[src/rtl/vga_timing_pkg.sv]
// Shared constants and types for the VGA raster timing generator.
// The defaults describe 800x600 @ 60 Hz with a 40 MHz pixel clock.
package vga_timing_pkg;

    typedef logic [10:0] coord_t;

    localparam int COORD_MAX = 2047;

    localparam int DEF_H_VISIBLE = 800;
    localparam int DEF_H_FRONT   = 40;
    localparam int DEF_H_SYNC    = 128;
    localparam int DEF_H_BACK    = 88;

    localparam int DEF_V_VISIBLE = 600;
    localparam int DEF_V_FRONT   = 1;
    localparam int DEF_V_SYNC    = 4;
    localparam int DEF_V_BACK    = 23;

    function automatic int axis_total(input int visible, input int front,
                                      input int sync, input int back);
        return visible + front + sync + back;
    endfunction

    localparam int H_TOTAL      = axis_total(DEF_H_VISIBLE, DEF_H_FRONT, DEF_H_SYNC, DEF_H_BACK);
    localparam int V_TOTAL      = axis_total(DEF_V_VISIBLE, DEF_V_FRONT, DEF_V_SYNC, DEF_V_BACK);
    localparam int H_SYNC_START = DEF_H_VISIBLE + DEF_H_FRONT;
    localparam int H_SYNC_END   = H_SYNC_START + DEF_H_SYNC;
    localparam int V_SYNC_START = DEF_V_VISIBLE + DEF_V_FRONT;
    localparam int V_SYNC_END   = V_SYNC_START + DEF_V_SYNC;

endpackage

[src/rtl/vga_axis_counter.sv]
// One raster axis: wrapping position counter with registered sync and a
// visible flag decoded from the next count, so the parent can register it in step.
module vga_axis_counter
    import vga_timing_pkg::*;
#(
    parameter int   VISIBLE     = DEF_H_VISIBLE,
    parameter int   FRONT       = DEF_H_FRONT,
    parameter int   SYNC        = DEF_H_SYNC,
    parameter int   BACK        = DEF_H_BACK,
    parameter logic SYNC_ACTIVE = 1'b1
) (
    input  logic   clk,
    input  logic   rst,
    input  logic   en,
    output coord_t count,
    output logic   wrap,
    output logic   visible,
    output logic   sync
);

    localparam int     TOTAL      = axis_total(VISIBLE, FRONT, SYNC, BACK);
    localparam coord_t LAST       = coord_t'(TOTAL - 1);
    localparam coord_t VIS_END    = coord_t'(VISIBLE);
    localparam coord_t SYNC_START = coord_t'(VISIBLE + FRONT);
    localparam coord_t SYNC_END   = coord_t'(VISIBLE + FRONT + SYNC);

    generate
        if (TOTAL > COORD_MAX || FRONT == 0 || SYNC == 0 || BACK == 0) begin : g_bad_params
            $error("vga_axis_counter: total exceeds 2047 or a porch/sync width is zero");
        end
    endgenerate

    coord_t count_reg;
    coord_t count_next;
    logic   sync_reg;
    logic   sync_next;

    always_comb begin
        wrap       = en && (count_reg == LAST);
        count_next = count_reg;
        if (en) begin
            count_next = wrap ? '0 : count_reg + coord_t'(1);
        end
        visible   = (count_next < VIS_END);
        sync_next = (count_next >= SYNC_START && count_next < SYNC_END) ? SYNC_ACTIVE : ~SYNC_ACTIVE;
    end

    always_ff @(posedge clk or posedge rst) begin
        if (rst) begin
            count_reg <= '0;
            sync_reg  <= ~SYNC_ACTIVE;
        end else begin
            count_reg <= count_next;
            sync_reg  <= sync_next;
        end
    end

    assign count = count_reg;
    assign sync  = sync_reg;

endmodule

[src/rtl/vga_timing_gen.sv]
// Free-running VGA raster timing: horizontal and vertical axis counters plus
// a registered visible-area flag aligned with the pixel coordinates.
module vga_timing_gen
    import vga_timing_pkg::*;
#(
    parameter int   H_VISIBLE    = DEF_H_VISIBLE,
    parameter int   H_FRONT      = DEF_H_FRONT,
    parameter int   H_SYNC       = DEF_H_SYNC,
    parameter int   H_BACK       = DEF_H_BACK,
    parameter int   V_VISIBLE    = DEF_V_VISIBLE,
    parameter int   V_FRONT      = DEF_V_FRONT,
    parameter int   V_SYNC       = DEF_V_SYNC,
    parameter int   V_BACK       = DEF_V_BACK,
    parameter logic HSYNC_ACTIVE = 1'b1,
    parameter logic VSYNC_ACTIVE = 1'b1
) (
    input  logic   CLK_PIXEL,
    output logic   VGA_HSYNC,
    output logic   VGA_VSYNC,
    output coord_t pixel_x,
    output coord_t pixel_y,
    output logic   on_screen,
    input  logic   RESET
);

    logic h_wrap;
    logic h_visible;
    logic v_visible;
    logic v_wrap_unused;
    logic on_screen_reg;

    vga_axis_counter #(
        .VISIBLE     (H_VISIBLE),
        .FRONT       (H_FRONT),
        .SYNC        (H_SYNC),
        .BACK        (H_BACK),
        .SYNC_ACTIVE (HSYNC_ACTIVE)
    ) u_h_axis (
        .clk     (CLK_PIXEL),
        .rst     (RESET),
        .en      (1'b1),
        .count   (pixel_x),
        .wrap    (h_wrap),
        .visible (h_visible),
        .sync    (VGA_HSYNC)
    );

    // The vertical axis steps on the same edge the horizontal axis wraps.
    vga_axis_counter #(
        .VISIBLE     (V_VISIBLE),
        .FRONT       (V_FRONT),
        .SYNC        (V_SYNC),
        .BACK        (V_BACK),
        .SYNC_ACTIVE (VSYNC_ACTIVE)
    ) u_v_axis (
        .clk     (CLK_PIXEL),
        .rst     (RESET),
        .en      (h_wrap),
        .count   (pixel_y),
        .wrap    (v_wrap_unused),
        .visible (v_visible),
        .sync    (VGA_VSYNC)
    );

    // (0,0) is visible, so the flag resets high.
    always_ff @(posedge CLK_PIXEL or posedge RESET) begin
        if (RESET) begin
            on_screen_reg <= 1'b1;
        end else begin
            on_screen_reg <= h_visible && v_visible;
        end
    end

    assign on_screen = on_screen_reg;

endmodule

[config.mk]
export PLATFORM = ihp-sg13g2
export DESIGN_NAME = vga_timing_gen
export DESIGN_NICKNAME = d
export VERILOG_FILES = /design/src/rtl/vga_timing_pkg.sv /design/src/rtl/vga_axis_counter.sv /design/src/rtl/vga_timing_gen.sv
export SDC_FILE = /design/constraint.sdc
export NUM_CORES = 1
export LEC_CHECK = 0
export ABC_AREA = 1
export BUFFER_PORTS_ARGS = -buffer_cell sg13g2_buf_2
export CAP_MARGIN = 20
export CORE_UTILIZATION = 25
export DETAILED_ROUTE_END_ITERATION = 8
export HOLD_SLACK_MARGIN = 0.02
export SETUP_SLACK_MARGIN = 0.02
export SYNTH_ARGS = -nofsm -noshare
export SYNTH_HDL_FRONTEND = slang
export SYNTH_SLANG_ARGS = --single-unit
[constraint.sdc]
create_clock -name CLK_PIXEL -period 4.35 [get_ports CLK_PIXEL]
set_input_delay 0.87 -clock CLK_PIXEL [delete_from_list [all_inputs] [get_ports CLK_PIXEL]]
set_output_delay 0.87 -clock CLK_PIXEL [all_outputs]
set_load 0.05 [all_outputs]
[ihp-sg13g2_excerpts/config.mk]
# From ihp-sg13g2/config.mk (excerpt)
# The design's config.mk overrides what is set with ?=.
export DONT_USE_CELLS += \
sg13g2_lgcp_1 \
sg13g2_sighold \
sg13g2_slgcp_1 \
sg13g2_dfrbp_2
export IO_PLACER_V ?= Metal2
export IO_PLACER_H ?= Metal3
export MIN_ROUTING_LAYER    ?= Metal2
export MAX_ROUTING_LAYER    ?= Metal5
[ihp-sg13g2_excerpts/tech.lef]
# From ihp-sg13g2/lef/sg13g2_tech.lef (excerpt)
LAYER Metal2
  TYPE ROUTING ;
  DIRECTION VERTICAL ;
  PITCH 0.48 ;
  WIDTH 0.20 ;
END Metal2
LAYER Metal3
  TYPE ROUTING ;
  DIRECTION HORIZONTAL ;
  PITCH 0.42 ;
  WIDTH 0.20 ;
END Metal3
LAYER Metal4
  TYPE ROUTING ;
  DIRECTION VERTICAL ;
  PITCH 0.48 ;
  WIDTH 0.20 ;
END Metal4
LAYER Metal5
  TYPE ROUTING ;
  DIRECTION HORIZONTAL ;
  PITCH 0.42 ;
  WIDTH 0.20 ;
END Metal5
# From ihp-sg13g2/lef/sg13g2_stdcell.lef (excerpt)
SITE CoreSite
  CLASS CORE ;
  SIZE 0.48 BY 3.78 ;
END CoreSite
[ihp-sg13g2_excerpts/setRC.tcl]
# From ihp-sg13g2/setRC.tcl (excerpt)
# kohm/um and pF/um, for estimates until the routed wires are extracted.
set_layer_rc -layer Metal2 -resistance 2.53519E-03 -capacitance 1.69121E-04
set_layer_rc -layer Metal3 -resistance 1.54329E-03 -capacitance 1.82832E-04
set_layer_rc -layer Metal4 -resistance 6.31424E-04 -capacitance 1.66454E-04
set_layer_rc -layer Metal5 -resistance 6.84051E-04 -capacitance 8.57431E-05
set_wire_rc -signal -resistance 2.07259E-03 -capacitance 1.73072E-04
set_wire_rc -clock -resistance 2.48603E-03 -capacitance 1.44812E-04
[ihp-sg13g2_excerpts/cells.lib]
/* An excerpt, not the whole library; the values are those that the flow read. Cells: for some kinds
   of gate, the type with the most total area after synthesis of run 1. Some cells of the worst
   setup path after layout of run 1 are included. Some of that path's arcs have their delay table,
   with only the index points near the path's slews and loads. Further tables are examples, with
   their first few index points only. Other cells, attributes and tables are omitted. */
/* ihp-sg13g2/lib/sg13g2_stdcell_typ_1p20V_25C.lib */
library (sg13g2_stdcell_typ_1p20V_25C) {
  delay_model : table_lookup;
  capacitive_load_unit (1,pf);
  leakage_power_unit : "1pW";
  time_unit : "1ns";
  voltage_unit : "1V";
  nom_temperature : 25;
  nom_voltage : 1.2;
  operating_conditions (sg13g2_stdcell_typ_1p20V_25C) {
    process : 1;
    temperature : 25;
    voltage : 1.2;
  }
  lu_table_template (TIMING_DELAY_7x7ds1) {
    variable_1 : input_net_transition;
    variable_2 : total_output_net_capacitance;
  }
  power_lut_template (passive_POWER_7x1ds1) {
    variable_1 : input_transition_time;
  }
  cell (sg13g2_dfrbpq_1) {
    area : 48.9888;
    cell_leakage_power : 510.516;
    pin (Q) {
      direction : "output";
      function : "IQ";
      timing () {
        related_pin : "CLK";
        timing_sense : non_unate;
        timing_type : rising_edge;
        cell_rise (TIMING_DELAY_7x7ds1) {
          index_1 ("0.0186, 0.0966, 0.174");
          index_2 ("0.001, 0.0234, 0.039");
          values ( \
            "0.156312, 0.221556, 0.264872", \
            "0.193883, 0.259702, 0.303134", \
            "0.219552, 0.28525, 0.328671" \
          );
        }
      }
    }
    pin (CLK) {
      direction : "input";
      capacitance : 0.00276968;
      internal_power () {
        rise_power (passive_POWER_7x1ds1) {
          index_1 ("0.0186, 0.0966, 0.174");
          values ( \
            "0.0110468, 0.0106605, 0.0106869" \
          );
        }
      }
    }
    pin (D) {
      direction : "input";
      capacitance : 0.00141962;
    }
    pin (RESET_B) {
      direction : "input";
      capacitance : 0.00508666;
    }
    ff (IQ,IQN) {
      clear : "RESET_B'";
      clocked_on : "CLK";
      next_state : "D";
    }
  }
  cell (sg13g2_inv_1) {
    area : 5.4432;
    cell_leakage_power : 63.0032;
    pin (Y) {
      direction : "output";
      function : "!(A)";
    }
    pin (A) {
      direction : "input";
      capacitance : 0.00286745;
    }
  }
  cell (sg13g2_nand2_1) {
    area : 7.2576;
    cell_leakage_power : 81.2456;
    pin (Y) {
      direction : "output";
      function : "!(A*B)";
      timing () {
        related_pin : "B";
        timing_sense : negative_unate;
        timing_type : combinational;
        cell_rise (TIMING_DELAY_7x7ds1) {
          index_1 ("0.0966, 0.174");
          index_2 ("0.001, 0.0234");
          values ( \
            "0.0522366, 0.133473", \
            "0.0659379, 0.1681" \
          );
        }
      }
    }
    pin (A) {
      direction : "input";
      capacitance : 0.00288593;
    }
    pin (B) {
      direction : "input";
      capacitance : 0.00297812;
    }
  }
  cell (sg13g2_nand2_2) {
    area : 10.8864;
    pin (Y) {
      direction : "output";
      function : "!(A*B)";
      timing () {
        related_pin : "A";
        timing_sense : negative_unate;
        timing_type : combinational;
        cell_fall (TIMING_DELAY_7x7ds1) {
          index_1 ("0.0186, 0.0966, 0.174");
          index_2 ("0.001, 0.0468");
          values ( \
            "0.027759, 0.128487", \
            "0.0486642, 0.169885", \
            "0.0604594, 0.205843" \
          );
        }
      }
    }
    pin (A) {
      direction : "input";
      capacitance : 0.00559162;
    }
    pin (B) {
      direction : "input";
      capacitance : 0.00571313;
    }
  }
  cell (sg13g2_nor2_1) {
    area : 7.2576;
    pin (Y) {
      direction : "output";
      function : "!(A+B)";
      timing () {
        related_pin : "A";
        timing_sense : negative_unate;
        timing_type : combinational;
        cell_rise (TIMING_DELAY_7x7ds1) {
          index_1 ("0.0186, 0.0966, 0.174");
          index_2 ("0.001, 0.0234, 0.039");
          values ( \
            "0.0419479, 0.172917, 0.262696", \
            "0.0656106, 0.20404, 0.294121", \
            "0.078468, 0.231196, 0.322426" \
          );
        }
      }
      timing () {
        related_pin : "B";
        timing_sense : negative_unate;
        timing_type : combinational;
        cell_rise (TIMING_DELAY_7x7ds1) {
          index_1 ("0.0966, 0.174");
          index_2 ("0.001, 0.0234");
          values ( \
            "0.0583183, 0.203188", \
            "0.0706742, 0.236449" \
          );
        }
      }
    }
    pin (A) {
      direction : "input";
      capacitance : 0.00304068;
    }
    pin (B) {
      direction : "input";
      capacitance : 0.00291906;
    }
  }
}
The excerpt's cells in the synthesized netlist of run 1
Instances and area: dfrbpq_1 (count 25, total area 1224.7 sq um); nand2_1 (count 26, total area 188.7 sq um); inv_1 (count 30, total area 163.3 sq um); nor2_1 (count 16, total area 116.1 sq um); nand2_2 (count 1, total area 10.9 sq um); other types (13) (count 63, total area 651.4 sq um); all cells (count 161, total area 2355.1 sq um).

Slew, load and delay along the final worst setup path of run 1
With extracted wires. A load is pins plus wire; the timer also models wire resistance, so a delay can differ from the table's value at that load.

Path type: register to register. Clock arrival at the launching flip-flop: 0.1890 ns.

Arc by arc: dfrbpq_1 (timing arc CLK->Q, transitions rise->rise, input wire delay 0.0000 ns, input slew 0.0460 ns, output load 0.0213 pF, arc delay 0.2287 ns); nand3_1 (timing arc B->Y, transitions rise->fall, input wire delay 0.0003 ns, input slew 0.0937 ns, output load 0.0126 pF, arc delay 0.1522 ns); nor3_2 (timing arc C->Y, transitions fall->rise, input wire delay 0.0001 ns, input slew 0.1283 ns, output load 0.0163 pF, arc delay 0.1487 ns); nand4_1 (timing arc A->Y, transitions rise->fall, input wire delay 0.0002 ns, input slew 0.1440 ns, output load 0.0182 pF, arc delay 0.2440 ns); nor3_2 (timing arc C->Y, transitions fall->rise, input wire delay 0.0003 ns, input slew 0.2354 ns, output load 0.0234 pF, arc delay 0.2115 ns); nand4_1 (timing arc A->Y, transitions rise->fall, input wire delay 0.0002 ns, input slew 0.1995 ns, output load 0.0077 pF, arc delay 0.1681 ns); nand2_1 (timing arc B->Y, transitions fall->rise, input wire delay 0.0001 ns, input slew 0.1402 ns, output load 0.0129 pF, arc delay 0.1092 ns); nand2_2 (timing arc A->Y, transitions rise->fall, input wire delay 0.0001 ns, input slew 0.0840 ns, output load 0.0077 pF, arc delay 0.0626 ns); nor2_1 (timing arc A->Y, transitions fall->rise, input wire delay 0.0001 ns, input slew 0.0454 ns, output load 0.0049 pF, arc delay 0.0731 ns); nand3_1 (timing arc A->Y, transitions rise->fall, input wire delay 0.0000 ns, input slew 0.0647 ns, output load 0.0091 pF, arc delay 0.1109 ns); nor2_1 (timing arc B->Y, transitions fall->rise, input wire delay 0.0001 ns, input slew 0.1008 ns, output load 0.0031 pF, arc delay 0.0727 ns).

Data arrival time: 1.7723 ns. Data required time: 4.4154 ns. Path slack: 2.6432 ns.

==> results of run 1 <==
## cell usage after synthesis (2+ instances only)
master and count:
sg13g2_inv_1 30, sg13g2_nand2_1 26, sg13g2_dfrbpq_1 25, sg13g2_nor2_1 16, sg13g2_nand3_1 14, sg13g2_nand4_1 9
sg13g2_nor3_1 8, sg13g2_a21oi_1 6, sg13g2_nor2b_1 6, sg13g2_nand2b_1 5, sg13g2_xnor2_1 5, sg13g2_and2_1 2
sg13g2_nor2_2 2, sg13g2_nor3_2 2, sg13g2_xor2_1 2
## cell type report
cell class / count / area, sq um / share of cell area (%)
Sequential cell: 25 / 1220 / 45.3
Inverter: 30 / 163 / 6.04
Clock buffer: 5 / 72.6 / 2.69
Clock inverter: 3 / 16.3 / 0.604
Timing Repair Buffer: 29 / 258 / 9.54
Multi-Input combinational cell: 106 / 967 / 35.8
## critical path, delay by kind of cell (launching register included)
kind	cells	cell delay, ns
DFF	1	0.23
and+or+nand+nor	10	1.34
## cell families (layout without fill, tap and decap cells)
family,Yosys count,in the layout,share of synthesized area [%]
and+or+nand+nor,93,93,34.4
DFF,25,25,52.0
buffers and inverters,30,67,6.93
AOI/OAI and AO/OA,6,6,2.31
xor gates and xnor gates,7,7,4.31
## path summary, 6_finish.rpt
kind                                           to  slack, ns  depth (start not counted)
worst max register to register      u_v_axis.sync       2.64                         10
worst min-delay path            u_h_axis.count[1]       0.30                          1
max in group asynchronous       u_v_axis.count[0]       2.87                          4
worst max-delay path                u_v_axis.sync       2.64                         10
min in group asynchronous       u_h_axis.count[9]       1.00                          2
worst min register to register  u_h_axis.count[1]       0.30                          1
## per-layer routing
metal | vias up | part of all wire, % | GRT usage, %
Metal5 | - | 0 | 0
Metal4 | 0 | 2.2 | 0
Metal3 | 17 | 42 | 5.19
Metal2 | 488 | 56 | 9.33
Metal1 | 604 | - | -
## through the flow
stage                     util (%)  instance area, sq um  total power [mW]
after floorplan                  -                  2360             0.312
after global placement        28.7                  2610             0.314
after detailed placement      28.7                  2610             0.314
after CTS                     29.6                  2700             0.407
after global routing          29.6                  2700             0.416
final                         29.6                  2700             0.403
## report_power, final
group	total, mW	internal (mW)	switching (mW)
clock	0.0933	0.0445	0.0484
combinational	0.00364	0.000669	0.00295
sequential	0.306	0.306	0
total	0.403	0.351	0.0514
==> run summary, run 1 <==
The run finished with clean final reports. The hold buffer count at CTS is 0. The initial utilization of the core area, before any placement, comes to 25.8%. The vias per cell came out at 5.60. STA classifies the critical path endpoint as a flop. Headroom to the max-slew limit came out at 86.9%. The horizontal die dimension is roughly 130 um. Synthesis instantiated 18 different standard cells from the library. After detailed routing, the Metal3 layer carries 1.79 mm of wire.

The post-synthesis instance area came out at ~2400 sq um. The final layout net count came out at 199. The worst setup path is of the reg2reg kind.

The minimum hold slack came out at 0.297 ns. Across all setup checks in the final design, the least slack found is 2.64 ns. The largest net degree at the start of global routing came out at 9. The number of clock buffers inserted by TritonCTS is 5. The count of input and output buffers came out at 26.

Dividing the final minimum period by the clock period gives 39.2%. The transition time at the pin with the least slew margin came out at 0.328 ns. In this run the worst path has a maximum fanout of 5. For this block, the via count after detailed routing is 1,109.

The DRC violation count after routing came out at 0. The wire length on Metal2 is roughly 2.4 mm. The leakage power of the design came out at 404 nW. The number of standard cells in the layout, taps in and fillers out is 198. The number of levels in the clock H-tree came out at 2. The startpoint of the worst hold path is u_h_axis.count[1]. Of all cell types, the one taking the most synthesized area is sg13g2_dfrbpq_1.

The number of search-and-repair iterations in the first detailed-routing pass is 4. The routed wire length per instance is 21.4 um. The source of the critical timing path is u_h_axis.count[0].

The total routing resource utilization after global routing is 3.49%. The remaining antenna violation count came out at 0. In this run the worst hold path is classified as reg2reg. The number of rows created at floorplan came out at 25.

The number of clock sinks came out at 25. The critical register-to-register path startpoint is u_h_axis.count[0]. The achievable frequency is 586 MHz. The total congestion overflow after global routing came out at 0. The peak per-stage delay on the critical path is 0.24 ns. The layout overhead on the synthesized area is 14.7%. The count of final setup violators came out at 0. The CTS clock-pin slew for the worst setup and hold paths is 0.05 ns.

TritonCTS built the clock tree. The worst ir drop on vdd is 0.901 mV. The sum of negative setup slack is 0 ns. The number of gates given a new drive strength after cts came out at 0.

For this design the ratio of total power to cell area is 149 nW/um^2. The post-layout minimum cycle time is 1.71 ns. The total length of routed Metal4 wires came out at just over 90 um.

The clock network latency to the later pin of the worst-skew pair is 0.19 ns. In this run, placement finished with an instance count of 190. The number of well-tap cells placed came out at 0. The worst setup slack before clock tree synthesis is 2.65 ns. Ranked by total cell area, the synthesized netlist is headed by sg13g2_dfrbpq_1, sg13g2_nand2_1, sg13g2_inv_1. The synthesis warning total came out at 1. Cells with a size suffix above 1 make up between 10% and 20% of the layout. The net count after synthesis came out at around 160. For the final database, setup skew stands at 0.00312 ns. Leaving out fill and tap cells, the most frequent cell in the layout is sg13g2_inv_1. Traced cell by cell, the critical path runs through nand3_1 > nor3_2 > nand4_1 > nor3_2 > nand4_1 > nand2_1 > nand2_2 > nor2_1 > nand3_1 > nor2_1. The total inserted antenna cells is 0. The number of fill cells came out at around 650.

The data arrival at the endpoint of the critical path is 1.77 ns. The number of antenna violations at the first check in global routing came out at 0. Pin placement for this block handled 27 I/O pins. The height of the die came out at roughly 130 um. The total routed wirelength is 4.23 mm. The number of max-fanout violations in the final report came out at 0. The core area is 9120 sq um. Setup repair after global routing left no endpoint under its margin. The global-route wire length before repair came out at around 6.8 mm. Sequential elements use a little over half of the synthesized area. Synthesis handed over a netlist of roughly 160 instances. On the critical path, the stage with the largest delay is an instance of sg13g2_nand4_1. The number of hold-slack violations in the final timing report is 0. The number of global-route vias before repair was 1,109.

The mean post-synth cell area came out at 14.6 sq um. The floorplan step defined a die boundary enclosing 17,400 sq um. The routability-driven placement congestion ratio is 0.465. The data required time of the worst path is roughly 4.4 ns. The number of synthesized register bits is 25. The number of violations of the max-capacitance limit is 0. The DRC marker count from the first detailed-route iteration is 66. The maximum buffer depth of the clock tree is 2. The root buffer cell chosen for the clock tree is sg13g2_buf_4. The HPWL after detailed placement is 3.51 mm. The setup fix buffers added after clock tree synthesis came out at 0.

For this run, the leading register cell type out of synthesis is sg13g2_dfrbpq_1. The max-slew violation total from the final report is 0. The worst setup path is launched from a flop.

The share of Yosys cell area claimed by the top area cell type came out at between 50% and 60%. The top cell types in the final layout, fill and taps aside, are sg13g2_inv_1, sg13g2_nand2_1, sg13g2_buf_2.
(Power assumes the default switching activity.)
==> inputs of run 2 (changes only) <==
==> constraint.sdc (replaced) <==
create_clock -name CLK_PIXEL -period 1.8 [get_ports CLK_PIXEL]
set_input_delay 0.36 -clock CLK_PIXEL [delete_from_list [all_inputs] [get_ports CLK_PIXEL]]
set_output_delay 0.36 -clock CLK_PIXEL [all_outputs]
set_load 0.05 [all_outputs]
==> run summary, run 2 (same netlist as run 1, synthesis figures left out) <==
The run finished with clean final reports. The number of buffers and inverters on the critical path is 4 (+4). The number of levels in the clock H-tree came out at 2 (unchanged). The height of the die came out at 132 um (unchanged). The max-slew violation total from the final report was 0 (unchanged). The routed wire length per instance is 21.2 um (-1.1%). The proportion of power drawn by flip-flops and latches is 75.7% (-0.2 points).

The overall via count from detail_route came to 1,158 (+4.4%). The max-slew headroom at the worst pin came out at 90.7% (+3.8 points). The total inserted antenna cells is 0 (unchanged).

The hold buffer count at CTS came out at 0 (unchanged). The worst setup path is of the reg2reg kind. The proportion of power drawn by combinational gates came out at 0.9% (about the same). The maximum buffer depth of the clock tree is 2 (unchanged).

The switching power as a share of total power came out at 13.1% (+0.32 points). The largest individual stage delay along the critical path comes from the cell sg13g2_dfrbpq_2. The number of fill cells is 633 (-2.3%). Among cell families on the critical path, the largest total delay comes from simple AND/OR/NAND/NOR gates. The transition time at the pin with the least slew margin is 0.233 ns (-0.0946 ns). The total routing resource utilization after global routing came out at 3.62% (+0.13 points). The clock power share came to 23.3% (about the same). TritonCTS built the clock tree. The leakage power of the design is 397 nW (-1.7%). The wire length on Metal2 came out at 2.64 mm (+12%). The count of input and output buffers is 26 (unchanged). The CTS clock-pin slew for the worst setup and hold paths came out at 0.05 ns (about the same).

The utilization after layout came to 31.3% (+1.7 points). The remaining antenna violation count is 0 (unchanged). The number of well-tap cells placed is 0 (unchanged). The horizontal die dimension is 132 um (unchanged). The area of the multi-input gates came to 974 sq um (+0.75%).

The number of search-and-repair iterations in the first detailed-routing pass was 4 (unchanged). The number of rows created at floorplan came out at 25 (unchanged). The library cells used most frequently in the layout, excluding fill and tap cells, are sg13g2_inv_1, sg13g2_nand2_1, sg13g2_buf_2. The area enclosed by the die boundary came out at 17,400 sq um (unchanged). The power density over the cells came to 343 nW/um^2 (+130%). The DRC violation count after routing is 0 (unchanged). The worst ir drop on vdd is 2.51 mV (+180%). The final layout net count came out at 217 (+9.0%). The largest net degree at the start of global routing came out at 9 (unchanged).

The element type at the critical path start is a flop. The number of antenna violations at the first check in global routing is 0 (unchanged). The clock network latency to the later pin of the worst-skew pair came to 0.19 ns (about the same).

In this run the clock root is driven by a sg13g2_buf_4. The type of the most critical hold path is reg2reg. The number of global-route vias before repair came out at 1,158 (+4.4%). The core area is 9120 sq um (unchanged). The total internal power is 0.850 mW (+140%). The area of all sequential standard cells came out at 1230 sq um (+0.44%). Setup repair after global routing could not meet its margin everywhere. The library cell used most frequently in the layout, excluding fill and tap cells, is sg13g2_inv_1. The data arrival at the endpoint of the critical path came out at 1.75 ns (-0.02 ns). The sum of negative setup slack came out at 0 ns (unchanged). The global-route wire length before repair is 7.12 mm (+4.8%). Walking the worst path, the cells encountered are nand2_1 > nor2b_1 > nand3_1 > buf_1 > buf_1 > nor2b_1 > nand3_1 > inv_1 > nand2_1 > inv_1 > nand2_1 > nand3_1 > nand3_1 > nand2b_1 > nor2_1 > nand2_1. The largest clock skew in the final design came out at 0.00368 ns (+0.000556 ns). The total net switching power is 0.128 mW (+150%). The number of max-fanout violations in the final report is 0 (unchanged). The total routed wirelength came out at 4.57 mm (+7.9%).

The top fanout value on the critical path is 5 (unchanged). The total length of routed Metal3 wires came out at 1.84 mm (+2.7%). The vias per cell came out at 5.36 (-4.3%). The total length of routed Metal4 wires came out at 94 um (+1.1%). The peak per-stage delay on the critical path is 0.22 ns (-0.02 ns). The share of layout cells above drive strength 1 came out at 19.4% (+0.76 points). The placed wire-length estimate is 3.41 mm (-2.9%). The number of clock sinks came out at 25 (unchanged). The fraction of the cycle the final worst path needs is 92.7% (+53 points).

The count of final setup violators came out at 0 (unchanged). The DRC marker count from the first detailed-route iteration came out at 96 (+45%). The initial core utilization came out at 25.8% (unchanged). The number of hold-slack violations in the final timing report is 0 (unchanged). The number of clock buffers inserted by TritonCTS is 5 (unchanged). The data required time of the worst path is 1.88 ns (-2.54 ns). STA classifies the critical path endpoint as a flop. The routability-driven placement congestion ratio came out at 0.464 (-0.19%). The total congestion overflow after global routing came out at 0 (unchanged). The layout overhead on the synthesized area came out at 21.1%. The post-layout minimum cycle time came to 1.67 ns (-0.0389 ns).

The achievable frequency is 600 MHz (+2.3%). The I/O pin count came out at 27 (unchanged). The number of violations of the max-capacitance limit was 0 (unchanged).
-- run 2: changes by cell type in the layout (fill, tap and decap cells not counted) --
cell,delta
sg13g2_dfrbpq_2,+3
sg13g2_buf_4,+1
sg13g2_buf_1,+17
sg13g2_nor3_1,-1
sg13g2_dfrbpq_1,-3
sg13g2_nor3_2,+1
-- run 2: layout make-up --
class                      count  share of cell area, %
clock buffer                   5                   2.54
clock inverter                 3                  0.573
sequential                    25                   43.1
multi-input combinational    106                   34.2
timing repair buffer          47                   13.9
inverter                      30                   5.73
-- run 2: power groups by stage --
stage	Combinational [mW]	Sequential, mW	Clock, mW
2_1_floorplan	0.00521	0.750	0
3_3_place_gp	0.00904	0.750	0
3_5_place_dp	0.00932	0.750	0
4_1_cts	0.00957	0.739	0.237
5_1_grt	0.0105	0.739	0.260
6_report	0.00925	0.741	0.228
-- run 2: final timing paths --
| kind | slack [ns] | startpoint | end | cells past startpoint |
|---|---|---|---|---|
| setup / recovery | 0.13 | u_h_axis.count[0] | on_screen | 16 |
| hold / removal | 0.28 | u_h_axis.count[0] | u_h_axis.count[0] | 1 |
| setup reg to reg | 0.13 | u_h_axis.count[0] | on_screen | 16 |
| hold reg to reg | 0.28 | u_h_axis.count[0] | u_h_axis.count[0] | 1 |
| max in group asynchronous | 0.98 | RESET | u_h_axis.count[4] | 3 |
| min in group asynchronous | 0.52 | RESET | u_v_axis.count[9] | 2 |
-- run 2: metrics by stage --
step                      instance area [sq um]  std cells  worst slack [ns]  total power [mW]  hold slack [ns]
after CTS                                  2720        200            0.0878             0.986            0.311
after global routing                       2850        216           -0.0599              1.01            0.287
final                                      2850        216             0.132             0.978            0.276
after global placement                     2620        191            0.0632             0.759            0.283
after floorplan                            2360        161             0.194             0.755            0.412
after detailed placement                   2620        191            0.0371             0.759            0.294
-- run 2: what timing repair did --
| action | CTS | global route |
|---|---|---|
| setup buffers | 1 | 16 |
| hold endpoints to repair | 0 | 0 |
| setup endpoints to repair | 1 | 3 |
| pin swaps | 1 | 13 |
| gates resized for setup | 0 | 4 |
-- run 2: routing by layer --
layer | track usage [%] | share of wire, % | vias up
Metal5 | 0 | 0 | -
Metal4 | 0 | 2.1 | 0
Metal3 | 5.33 | 40 | 20
Metal2 | 9.73 | 58 | 496
Metal1 | - | - | 642
-- run 2: worst reg2reg max path, stage delays in order, from the launching register on --
cell and delay (ns):
sg13g2_dfrbpq_2 0.22, sg13g2_nand2_1 0.08, sg13g2_nor2b_1 0.10, sg13g2_nand3_1 0.13
sg13g2_buf_1 0.11, sg13g2_buf_1 0.07, sg13g2_nor2b_1 0.11, sg13g2_nand3_1 0.12
sg13g2_inv_1 0.07, sg13g2_nand2_1 0.07, sg13g2_inv_1 0.06, sg13g2_nand2_1 0.06
sg13g2_nand3_1 0.07, sg13g2_nand3_1 0.07, sg13g2_nand2b_1 0.09, sg13g2_nor2_1 0.07
sg13g2_nand2_1 0.04
==> inputs of run 3 (changes only) <==
==> constraint.sdc (replaced) <==
create_clock -name CLK_PIXEL -period 2.16 [get_ports CLK_PIXEL]
set_input_delay 0.432 -clock CLK_PIXEL [delete_from_list [all_inputs] [get_ports CLK_PIXEL]]
set_output_delay 0.432 -clock CLK_PIXEL [all_outputs]
set_load 0.05 [all_outputs]
==> run summary, run 3 (same netlist as run 1, synthesis figures left out) <==
The total routing resource utilization after global routing came out at 3.75% (+0.13 points). The largest net degree at the start of global routing came to 9 (unchanged). The total congestion overflow after global routing is 0 (unchanged). The clock network latency to the later pin of the worst-skew pair is 0.20 ns (about the same). The number of rows created at floorplan was 25 (unchanged).

The fraction of the cycle the final worst path needs is 78.5% (-14 points). The total routed wirelength is 4.36 mm (-4.6%). The horizontal die dimension came out at 132 um (unchanged).

The clock power share came out at 23.6% (+0.3 points). The global-route wire length before repair is 7.25 mm (+1.8%). The total inserted antenna cells is 0 (unchanged).

The type of the most critical hold path is reg2reg. The number of clock buffers inserted by TritonCTS is 5 (unchanged). The switching power as a share of total power came out at 13.3% (+0.27 points). The number of max-fanout violations in the final report came out at 0 (unchanged). The number of hold-slack violations in the final timing report came out at 0 (unchanged). The number of clock sinks is 25 (unchanged). The number of gates given a new drive strength after cts is 0 (unchanged). The post-layout minimum cycle time was 1.70 ns (+0.0287 ns). The share of layout cells above drive strength 1 came out at 18.7% (-0.76 points).

The placed wire-length estimate came out at 3.55 mm (+4.2%). The number of global-route vias before repair came out at 1,143 (-1.3%). The sum of negative setup slack came out at 0 ns (unchanged).

In the layout the commonest cells are sg13g2_inv_1, sg13g2_nand2_1, sg13g2_buf_2. The CTS clock-pin slew for the worst setup and hold paths is 0.05 ns (about the same). The DRC violation count after routing was 0 (unchanged). The max-slew headroom at the worst pin is 86.1% (-4.6 points). STA classifies the critical path startpoint as a flop. Broken down by cell family, the worst path's largest delay share belongs to simple AND/OR/NAND/NOR gates. The total placed cells including tap cells came out at 190 (-0.52%).

The total net switching power is 0.109 mW (-15%). The hold path depth is 1 (unchanged). The largest clock skew in the final design is 0.00621 ns (+0.00253 ns). The leakage power of the design came out at 405 nW (+2.0%). The worst setup slack for register-to-register paths came out at 0.46 ns (+0.33 ns). Setup repair after global routing left no endpoint under its margin. The cell count along the critical path is 10 (-6). The proportion of power drawn by combinational gates came out at 0.9% (about the same). The startpoint-to-endpoint class of the critical path is reg2reg. The final layout net count is 199 (-8.3%). The layout overhead on the synthesized area came out at 14.7%. The setup fix buffers added after clock tree synthesis is 0 (-1). The data arrival at the endpoint of the critical path came out at 1.77 ns (+0.02 ns). The top fanout value on the critical path is 5 (unchanged). Walking the worst path, the cells encountered are nand3_1 > nor3_2 > nand4_1 > nor3_2 > nand4_1 > nand2_1 > nand2_2 > nor2_1 > nand3_1 > nor2_1.

The I/O pin count came out at 27 (unchanged). The worst ir drop on vdd is 2.03 mV (-19%). The maximum buffer depth of the clock tree was 2 (unchanged). The total internal power is 0.707 mW (-17%). The number of levels in the clock H-tree came out at 2 (unchanged). The number of violations of the max-capacitance limit is 0 (unchanged). The number of buffers and inverters on the critical path came out at 0 (-4). The slowest stage of the critical path is the sg13g2_nand4_1 cell.

The worst setup slack before clock tree synthesis came to 0.453 ns (+0.416 ns). The run finished with clean final reports. The number of antenna violations at the first check in global routing is 0 (unchanged). The remaining antenna violation count came out at 0 (unchanged). The height of the die is 132 um (unchanged).

The proportion of power drawn by flip-flops and latches is 75.5% (-0.2 points). The library cell used most frequently in the layout, excluding fill and tap cells, is sg13g2_inv_1. The core area came out at 9120 sq um (unchanged).

The initial core utilization came to 25.8% (unchanged). The number of well-tap cells placed is 0 (unchanged). The area enclosed by the die boundary is 17,400 sq um (unchanged).

The CTS tree is built. The transition time at the pin with the least slew margin is 0.349 ns (+0.115 ns). The number of fill cells came out at 647 (+2.2%). The DRC marker count from the first detailed-route iteration is 55 (-43%).

The number of standard cells in the layout, taps in and fillers out came out at 198 (-8.3%). The routed wire length per instance came out at 22.0 um (+4.0%). The achievable frequency is 589 MHz (-1.7%). The peak per-stage delay on the critical path came out at 0.25 ns (+0.03 ns). The power density over the cells came out at 302 nW/um^2 (-12%). The routability-driven placement congestion ratio is 0.464 (about the same). The data required time of the worst path came out at 2.24 ns (+0.36 ns). The count of input and output buffers came out at 26 (unchanged). The count of final setup violators came to 0 (unchanged). The number of search-and-repair iterations in the first detailed-routing pass is 4 (unchanged). The master cell of the clock root buffer is sg13g2_buf_4. The setup slack of the critical path after layout came out at 0.463 ns (+0.331 ns). The worst setup path is captured at a flop. The max-slew violation total from the final report came out at 0 (unchanged). The count of cells along the worst register-to-register path is 10 (-6). The vias per cell came out at 5.48 (+2.3%). The hold buffer count at CTS came to 0 (unchanged). The overall via count from detail_route came to 1,086 (-6.2%).
run 3: layout make-up:
class | count | area, sq um | area share (%)
clock buffers | 5 | 72.6 | 2.69
clock inverters | 3 | 16.3 | 0.604
inverters | 30 | 163 | 6.04
multi-input cells | 106 | 967 | 35.8
flip-flops and latches | 25 | 1220 | 45.3
repair buffers | 29 | 258 | 9.54
run 3: through the flow:
stage / power, mW / hold WS, ns / cell area (sq um) / utilization (%)
4_1_cts: 0.823 / 0.305 / 2700 / 29.6
3_5_place_dp: 0.632 / 0.292 / 2610 / 28.7
6_report: 0.817 / 0.301 / 2700 / 29.6
2_1_floorplan: 0.629 / 0.412 / 2360 / -
5_1_grt: 0.844 / 0.326 / 2700 / 29.6
3_3_place_gp: 0.632 / 0.284 / 2610 / 28.7
run 3: power by group through the flow:
stage | logic, mW | registers, mW | clock network (mW)
finish | 0.00746 | 0.616 | 0.193
global route | 0.00840 | 0.615 | 0.221
CTS | 0.00778 | 0.616 | 0.199
detailed placement | 0.00771 | 0.625 | 0
global placement | 0.00756 | 0.625 | 0
floorplan | 0.00434 | 0.625 | 0
run 3: path summary, 6_finish.rpt:
path | end | from
hold reg to reg | u_h_axis.count[0] | u_h_axis.count[0]
setup / recovery | u_v_axis.sync | u_h_axis.count[0]
setup reg to reg | u_v_axis.sync | u_h_axis.count[0]
hold / removal | u_h_axis.count[0] | u_h_axis.count[0]
min in group asynchronous | u_v_axis.count[8] | RESET
max in group asynchronous | u_h_axis.count[0] | RESET
run 3: layer usage:
layer	vias to the layer above	wire (um)	global-route usage (%)
Metal3	12	1740	5.21
Metal1	602	-	-
Metal5	-	0	0
Metal4	0	88	0.0813
Metal2	472	2530	10.4
run 3: worst reg2reg max path, stage by stage (launching register included):
cell	delay [ns]
sg13g2_dfrbpq_1	0.23
sg13g2_nand3_1	0.16
sg13g2_nor3_2	0.15
sg13g2_nand4_1	0.25
sg13g2_nor3_2	0.22
sg13g2_nand4_1	0.17
sg13g2_nand2_1	0.10
sg13g2_nand2_2	0.06
sg13g2_nor2_1	0.07
sg13g2_nand3_1	0.11
sg13g2_nor2_1	0.06
